**config.mk**
```make
export PLATFORM = asap7
export DESIGN_NAME = mc_control
export DESIGN_NICKNAME = d
export VERILOG_FILES = /design/src/rtl/mc_control.sv
export SDC_FILE = /design/constraint.sdc
export NUM_CORES = 1
export LEC_CHECK = 0
export BUFFER_PORTS_ARGS = -buffer_cell BUFx2_ASAP7_75t_R
export CORE_MARGIN = 0.5
export CORE_UTILIZATION = 40
export CORNER = TC
export CTS_CLUSTER_SIZE = 12
export DETAILED_ROUTE_END_ITERATION = 8
export MAX_ROUTING_LAYER = M5
export PLACE_DENSITY = 0.79
export SLEW_MARGIN = 20
export SYNTH_ARGS = -nofsm -noshare
export SYNTH_HDL_FRONTEND = slang
export SYNTH_SLANG_ARGS = --single-unit
```
**constraint.sdc**
```tcl
# times in ps, capacitances in fF
create_clock -name clk -period 500 [get_ports clk]
set_clock_uncertainty 15 [all_clocks]
set_input_delay 50 -clock clk [delete_from_list [all_inputs] [get_ports clk]]
set_output_delay 50 -clock clk [all_outputs]
set_load 1 [all_outputs]
```
**src/rtl/mc_control.sv**
```systemverilog
// ---------------------------------------------------------------------------
// mc_control -- multi-cycle MIPS-style control unit.
//
// Sequences each instruction through IF, ID, EX, MEM and WB as needed and
// drives the write enables and datapath selects of a shared datapath.
// Outputs are combinational from the current state and the instruction
// fields. The datapath has no intermediate registers, so the EX selects
// (ALUctr, ALUSrc, ExtOp, RegDst, MemtoReg) stay valid through MEM and WB,
// where the memory access and register write-back depend on them.
//
// Parameters:
//   ILLEGAL_NOP  1: undecoded op/func retires as a NOP after ID
//                0: undecoded op/func parks the FSM in ERR until reset
//
// Ports:
//   clk, rst        clock, synchronous active-high reset
//   op, func, Rt    instruction fields (Rt only used for REGIMM)
//   IRWr, PCWr, RegWr, MemWr               write enables
//   Branch, Jump, RegDst, ALUSrc,
//   MemtoReg, ExtOp                         datapath selects
//   ALUctr          ALU operation code
//   state           current state (IF=0 ID=1 EX=2 MEM=3 WB=4 ERR=7)
//   done            pulse in the final state of each instruction
//   illegal         pulse in ID for an undecoded instruction
// ---------------------------------------------------------------------------
module mc_control #(
    parameter bit ILLEGAL_NOP = 1'b1
) (
    input  logic       clk,
    input  logic       rst,
    input  logic [5:0] op,
    input  logic [5:0] func,
    input  logic [4:0] Rt,
    output logic       IRWr,
    output logic       PCWr,
    output logic       RegWr,
    output logic       MemWr,
    output logic       Branch,
    output logic       Jump,
    output logic       RegDst,
    output logic       ALUSrc,
    output logic       MemtoReg,
    output logic       ExtOp,
    output logic [4:0] ALUctr,
    output logic [2:0] state,
    output logic       done,
    output logic       illegal
);

    typedef enum logic [2:0] {
        S_IF  = 3'd0,
        S_ID  = 3'd1,
        S_EX  = 3'd2,
        S_MEM = 3'd3,
        S_WB  = 3'd4,
        S_ERR = 3'd7
    } state_t;

    typedef enum logic [3:0] {
        C_ILL, C_R, C_I, C_LW, C_SW, C_BR, C_J, C_JAL, C_JR
    } cls_t;

    state_t     state_reg;
    cls_t       cls;
    logic [4:0] dec_alu;
    logic       dec_ext;

    // Instruction decode: class, ALU code and immediate extension mode.
    always_comb begin
        cls     = C_ILL;
        dec_alu = 5'd0;
        dec_ext = 1'b0;
        case (op)
            6'h00: begin
                cls = C_R;
                if (func[5:3] == 3'b100) begin
                    // func 20..27 map straight onto ALU codes 0..7
                    dec_alu = {2'b00, func[2:0]};
                end else begin
                    case (func)
                        6'h2A:   dec_alu = 5'd8;
                        6'h2B:   dec_alu = 5'd9;
                        6'h00:   dec_alu = 5'd10;
                        6'h02:   dec_alu = 5'd11;
                        6'h03:   dec_alu = 5'd12;
                        6'h04:   dec_alu = 5'd14;
                        6'h06:   dec_alu = 5'd15;
                        6'h07:   dec_alu = 5'd16;
                        6'h08:   cls = C_JR;
                        default: cls = C_ILL;
                    endcase
                end
            end
            6'h01: begin
                // REGIMM: only bltz (Rt=0) and bgez (Rt=1) are decoded
                if (Rt == 5'd0 || Rt == 5'd1) begin
                    cls     = C_BR;
                    dec_alu = 5'd3;
                    dec_ext = 1'b1;
                end
            end
            6'h02: cls = C_J;
            6'h03: cls = C_JAL;
            6'h04, 6'h05: begin
                cls     = C_BR;
                dec_alu = 5'd3;
                dec_ext = 1'b1;
            end
            6'h08, 6'h09, 6'h0A, 6'h0B, 6'h0C, 6'h0D, 6'h0E, 6'h0F: begin
                cls = C_I;
                case (op[2:0])
                    3'd0:    begin dec_alu = 5'd0; dec_ext = 1'b1; end
                    3'd1:    begin dec_alu = 5'd1; dec_ext = 1'b1; end
                    3'd2:    begin dec_alu = 5'd8; dec_ext = 1'b1; end
                    3'd3:    begin dec_alu = 5'd9; dec_ext = 1'b1; end
                    3'd4:    dec_alu = 5'd4;
                    3'd5:    dec_alu = 5'd5;
                    3'd6:    dec_alu = 5'd6;
                    default: dec_alu = 5'd13;
                endcase
            end
            6'h23: begin
                cls     = C_LW;
                dec_alu = 5'd1;
                dec_ext = 1'b1;
            end
            6'h2B: begin
                cls     = C_SW;
                dec_alu = 5'd1;
                dec_ext = 1'b1;
            end
            default: cls = C_ILL;
        endcase
    end

    // State register and transitions.
    always_ff @(posedge clk) begin
        if (rst) begin
            state_reg <= S_IF;
        end else begin
            case (state_reg)
                S_IF: state_reg <= S_ID;
                S_ID: begin
                    case (cls)
                        C_J, C_JAL, C_JR: state_reg <= S_IF;
                        C_ILL:            state_reg <= ILLEGAL_NOP ? S_IF : S_ERR;
                        default:          state_reg <= S_EX;
                    endcase
                end
                S_EX: begin
                    case (cls)
                        C_BR:       state_reg <= S_IF;
                        C_LW, C_SW: state_reg <= S_MEM;
                        default:    state_reg <= S_WB;
                    endcase
                end
                S_MEM:   state_reg <= (cls == C_SW) ? S_IF : S_WB;
                S_WB:    state_reg <= S_IF;
                S_ERR:   state_reg <= S_ERR;
                default: state_reg <= S_IF;  // unused encodings recover
            endcase
        end
    end

    logic ir_wr, pc_wr, reg_wr, mem_wr, illegal_ind;
    logic branch_sel, jump_sel, reg_dst, alu_src, mem_to_reg, ext_op;
    logic [4:0] alu_ctr;

    always_comb begin
        ir_wr       = 1'b0;
        pc_wr       = 1'b0;
        reg_wr      = 1'b0;
        mem_wr      = 1'b0;
        illegal_ind = 1'b0;
        branch_sel  = 1'b0;
        jump_sel    = 1'b0;
        reg_dst     = 1'b0;
        alu_src     = 1'b0;
        mem_to_reg  = 1'b0;
        ext_op      = 1'b0;
        alu_ctr     = 5'd0;
        case (state_reg)
            S_IF: ir_wr = 1'b1;
            S_ID: begin
                if (cls == C_J || cls == C_JAL || cls == C_JR) begin
                    jump_sel = 1'b1;
                    pc_wr    = 1'b1;
                    reg_wr   = (cls == C_JAL);
                end
                if (cls == C_ILL) begin
                    illegal_ind = 1'b1;
                    pc_wr       = ILLEGAL_NOP;  // NOP retires here
                end
            end
            S_EX, S_MEM, S_WB: begin
                alu_ctr    = dec_alu;
                alu_src    = (cls == C_I) || (cls == C_LW) || (cls == C_SW);
                ext_op     = dec_ext;
                reg_dst    = (cls == C_R);
                mem_to_reg = (cls == C_LW);
                if (state_reg == S_EX && cls == C_BR) begin
                    branch_sel = 1'b1;
                    pc_wr      = 1'b1;
                end
                if (state_reg == S_MEM && cls == C_SW) begin
                    mem_wr = 1'b1;
                    pc_wr  = 1'b1;
                end
                if (state_reg == S_WB) begin
                    reg_wr = 1'b1;
                    pc_wr  = 1'b1;
                end
            end
            default: ;  // ERR and unused encodings drive nothing
        endcase
    end

    // Reset masks every side effect immediately, even before the state
    // register has been forced back to IF.
    assign IRWr     = ir_wr & ~rst;
    assign PCWr     = pc_wr & ~rst;
    assign RegWr    = reg_wr & ~rst;
    assign MemWr    = mem_wr & ~rst;
    assign done     = pc_wr & ~rst;
    assign illegal  = illegal_ind & ~rst;
    assign Branch   = branch_sel;
    assign Jump     = jump_sel;
    assign RegDst   = reg_dst;
    assign ALUSrc   = alu_src;
    assign MemtoReg = mem_to_reg;
    assign ExtOp    = ext_op;
    assign ALUctr   = alu_ctr;
    assign state    = state_reg;

endmodule

```
### Word-level counts from Yosys, hierarchy flattened

Cells that the tools add are included.

| storage, ports and cells | value |
|---|---|
| flip-flop bits (word level) | 3 |
| input bits | 19 |
| word-level logic and storage cells | 110 |

| cells by class | value |
|---|---|
| equality and inequality tests | 44 |
| muxes and demuxes | 37 |
| bitwise operators | 6 |
| reductions and logical operators | 22 |

Operators with widths:

| operator | number |
|---|---|
| $eq A6 B4 Y1 const B | 9 |
| $pmux W5 S8 | 1 |
| $pmux W4 S8 | 1 |
| $eq A6 B3 Y1 const B | 5 |
| $pmux W4 S7 | 1 |
| $pmux W5 S5 | 1 |
| $eq A6 B2 Y1 const B | 4 |
| $eq A6 B6 Y1 const B | 4 |
| $mux W1 | 20 |
| $eq A3 B3 Y1 const B | 6 |
| $eq A4 B3 Y1 const B | 4 |
| $reduce_or A8 Y1 | 2 |
| $pmux W3 S5 | 1 |
| $eq A3 B2 Y1 const B | 4 |
| $logic_not A6 Y1 | 2 |
| $reduce_or A4 Y1 | 3 |
| $mux W5 | 2 |
| $eq A4 B2 Y1 const B | 2 |
| $pmux W4 S2 | 1 |
| $eq A3 B1 Y1 const B | 2 |
| $eq A6 B1 Y1 const B | 1 |
| $logic_not A3 Y1 | 2 |
| $mux W3 | 2 |
| $pmux W3 S2 | 1 |
| other kinds (15) | 28 |

### Logic depth before layout (Yosys ltp)

| depth | value |
|---|---|
| depth after elaboration | 12 |
| mapped depth | 8 |

### Least setup slack after synthesis

Ideal clock, no wire load.

| timing path | value |
|---|---|
| kind | in2out |
| start point | in op[1] |
| end point | out done |
| arrival | 251.5 ps |
| required time | 435.0 ps |
| setup slack | 183.5 ps |
| cell stages on the path | 7 |
| path buffers | 2 |
| cells stage by stage | OR4x1 -> OR4x1 -> BUFx6f -> OA21x2 -> AO21x1 -> AO21x1 -> BUFx2 |

| on the way | value |
|---|---|
| cells in the longest elaborated chain, start to end | 10 |
| elaborated cells on any way between the ends | 36 |
| classes of those cells | eq/ne (20); mux (7); bitwise (1); reduce/logical (8) |

RTL lines:

| what | RTL line | source |
|---|---|---|
| start, declared | 31 | `input logic [5:0] op,` |
| $eq A6 B4 Y1 or $eq A6 B3 Y1 (tied branches) | 73 | `case (op)` |
| $reduce_or A8 Y1 or $reduce_or A2 Y1 (tied branches) | 73 |  |
| $pmux W4 S8 * | 73 |  |
| $eq A4 B3 Y1 (on tied branches) | 201, 185 |  |
| $logic_and A1 B1 Y1 or $logic_or A1 B1 Y1 (tied branches) | 201, 185 |  |
| $mux W1 or $logic_or A1 B1 Y1 (tied branches) | 201, 185 |  |
| $mux W1 (on tied branches) | 205, 185 |  |
| $mux W1 (on tied branches) | 209, 190 |  |
| $pmux W1 S2 * | 182 | `case (state_reg)` |
| $and A1 B1 Y1 * | -- |  |
| end, declared | 46 | `output logic done,` |

Mark *: on every way between the ends. The rest lies on a longest branch, timed or not.

### Worst setup path in the final report

| timing path | value |
|---|---|
| start point | in op[3] |
| end point | out done |

| on the way | value |
|---|---|
| cells in the longest elaborated chain, start to end | 10 |
| elaborated cells on any way between the ends | 36 |
| classes of those cells | eq/ne (20); mux (7); bitwise (1); reduce/logical (8) |

RTL lines:

| what | RTL line | source |
|---|---|---|
| $eq A6 B4 Y1 or $eq A6 B3 Y1 (tied branches) | 73 |  |
| $reduce_or A8 Y1 or $reduce_or A2 Y1 (tied branches) | 73 |  |
| $pmux W4 S8 * | 73 |  |
| $eq A4 B3 Y1 (on tied branches) | 201, 185 |  |
| $logic_and A1 B1 Y1 or $logic_or A1 B1 Y1 (tied branches) | 201, 185 |  |
| $mux W1 or $logic_or A1 B1 Y1 (tied branches) | 201, 185 |  |
| $mux W1 (on tied branches) | 205, 185 |  |
| $mux W1 (on tied branches) | 209, 190 |  |
| $pmux W1 S2 * | 182 |  |
| $and A1 B1 Y1 * | 224 | `assign done = pc_wr & ~rst;` |

Marked as above.

==> flow_summary.json <==
{
  "ys_ff_latch": 3,
  "hold_class": "in -> reg",
  "grt.overflow.total": 0,
  "netlist.area_leader.share_pct": 10.71,
  "firstDrtPassIters": 2,
  "cts-buffers-inserted": 3,
  "worstPathCellList": "BUFx2 > OR4x1 > OR4x1 > OA21x2 > AO21x1 > AO21x1 > BUFx2",
  "crit_fanout": 7,
  "drc_errors": 0,
  "ctsHoldBuffers": 0,
  "setup_ws_ps": 146.7,
  "vias": 1115,
  "routedWlPerCell_um": 1.297,
  "ios": 39,
  "drive_above_1_share_pct": 45.21,
  "grt_max_degree": 11,
  "io_buffers": 37,
  "dpl_cell_area_um2": 13.84,
  "ctsResizeCount": 0,
  "period_needed_ps": 353.3,
  "hold_viol": 0,
  "grt_pass1_wl_um": 399,
  "ant_nets": 0,
  "dpl_worst_slack_ps": 145.8,
  "m2_usage_pct": 19.31,
  "die_height_um": 6.151,
  "largest_register_ff_count": 3,
  "max_clock_freq_mhz": 2831,
  "multiInputGateArea_um2": 8.340,
  "cts_setup_buffers": 0,
  "status": "finished, final reports clean",
  "tritoncts": "built",
  "netlist_area_um2": 10.61,
  "dieWidth_um": 6.151,
  "die-area_um2": 37.83,
  "synth_warnings": 1,
  "yosys.cell_types.count": 25,
  "cp.arrival_ps": 288,
  "nNetsFinal": 166,
  "initial_core_util_pct": 43.03,
  "worstSetupEndpointType": "primary output",
  "gr-usage-m3_pct": 16.38,
  "post-dp-hpwl_um": 195.9,
  "grt_use_total_pct": 10.60,
  "yosysSeqAreaShare_pct": 8.242,
  "clock-sinks": 3,
  "placementRows": 18,
  "gp_congestion": 0.5603,
  "min_period_over_period_pct": 70.66,
  "instances_no_fill": 182,
  "critPathKind": "in -> out",
  "syn-instance-count": 111,
  "path_clk_slew_ps": 10,
  "leakagePower_nw": 13.19,
  "clock_latency_ps": 35,
  "drt_iter0_drc": 16,
  "worst_pin_slew_ps": 74.38,
  "dp.cells": 178,
  "tns_ps": 0,
  "antennaDiodeCount": 0,
  "max-slew-margin-rel_pct": 76.76,
  "cp.required_ps": 435,
  "post-route-cell-area_um2": 14.13,
  "busiest_layer": "M2",
  "ctsLongestPathBuffers": 2,
  "drv_slew": 0,
  "timing.hold.ws_ps": 19.33,
  "rsz0062_at_grt": "no",
  "syn_nets": 130,
  "setup_viol": 0,
  "regToRegSetupSlack_ps": 281,
  "synth_largest_area_cell": "AND3x1",
  "max_cap_viol_count": 0,
  "htreeDepth": 1,
  "area_delta_synth_final_pct": 33.11,
  "grtUsagem4_pct": 2.604,
  "max-vdd-ir-drop_mv": 1.490,
  "routed_via_density": 6.126,
  "core_um2": 24.67,
  "netlist_top_cells_area": "AND3x1, AO21x1, DFFHQNx1",
  "seqCellArea_um2": 0.8748,
  "cp_slowest_cell": "OR4x1",
  "fill_cells": 153,
  "power_density_nw_per_um2": 2577,
  "cts-root-buf": "BUFx2",
  "wirelength_um": 236,
  "grt_pass1_vias": 1082,
  "cpPeakStageDelay_ps": 63,
  "avgSynthCellArea_um2": 0.09562,
  "cp-start-kind": "input port"
}
## power breakdown
part           switching (mW)  internal, mW  total, mW  leakage (nW)
combinational         0.00818       0.00775     0.0159          12.2
sequential           0.000806       0.00761    0.00841         0.669
clock                 0.00408       0.00797     0.0120         0.273
total                  0.0131        0.0233     0.0364          13.2
## placed cells by master, fill, tap and decap left out
| master | Yosys | routed |
|---|---|---|
| AND3x1 | 13 | 13 |
| OR2x2 | 2 | 2 |
| AO21x1 | 10 | 10 |
| NAND2x1 | 1 | 1 |
| OA211x2 | 5 | 5 |
| XOR2x2 | 1 | 1 |
| OAI21x1 | 2 | 2 |
| AND4x1 | 4 | 4 |
| BUFx2 | 4 | 41 |
| AOI211x1 | 1 | 1 |
| AOI21x1 | 5 | 5 |
| AND2x2 | 8 | 8 |
| AND5x1 | 1 | 1 |
| AO22x1 | 1 | 1 |
| OR3x1 | 5 | 5 |
| OR5x1 | 3 | 3 |
| AND5x2 | 1 | 1 |
| NOR2x1 | 6 | 6 |
| DFFHQNx1 | 3 | 3 |
| OA21x2 | 7 | 7 |
| INVx1 | 20 | 20 |
| OA22x2 | 1 | 1 |
| OR4x1 | 5 | 5 |
## final cells by class
| class | instances | area share (%) |
|---|---|---|
| well taps | 36 | 7.430 |
| multi-input cells | 82 | 59.03 |
| inverters | 20 | 6.192 |
| clock buffers | 4 | 2.064 |
| flip-flops and latches | 3 | 6.192 |
| repair buffers | 37 | 19.09 |
## critical path: cells and delay by family
family	cells	cell delay (ps)
compound gates	3	81
buf+inv	2	43
simple gates	2	112
## layer usage
layer | wire (um) | vias up | share of wire, %
M1 | - | 467 | -
M2 | 95 | 572 | 40
M3 | 118 | 64 | 50
M4 | 19 | 12 | 8.1
M5 | 4 | 0 | 1.7
M6 | 0 | 0 | 0
M7 | 0 | - | 0
## cell families (layout without fill, tap and decap cells)
family / after synthesis / after routing / synth area share, %
compound gates: 32 / 32 / 32.42
xor+xnor: 1 / 1 / 1.511
flops: 3 / 3 / 8.242
simple gates: 49 / 49 / 44.64
buf+inv: 26 / 61 / 13.19
## cells in the mapped netlist (all sizes together)
cell and number:
INV 20, AND3 13, AO21 10, AND2 8
OA21 7, BUF 6, NOR2 6, AOI21 5
OA211 5, OR3 5, OR4 5, AND4 4
DFFHQN 3, OR5 3, AND5 2, OAI21 2
OR2 2, AO22 1, AOI211 1, NAND2 1
OA22 1, XOR2 1
## metrics by stage
stage,power [mW],utilization (%)
global placement,0.02427,56.09
finish,0.03641,57.27
CTS,0.03629,57.27
detailed placement,0.02449,56.09
floorplan,0.01902,-
global route,0.03781,57.27
## worst paths after layout
check,startpoint,to,cells past startpoint
setup reg to reg,state[1],state[1],4
hold reg to reg,state[2],state[0],2
hold / removal,rst,state[0],2
setup / recovery,op[3],done,7
(Power assumes the default switching activity.)
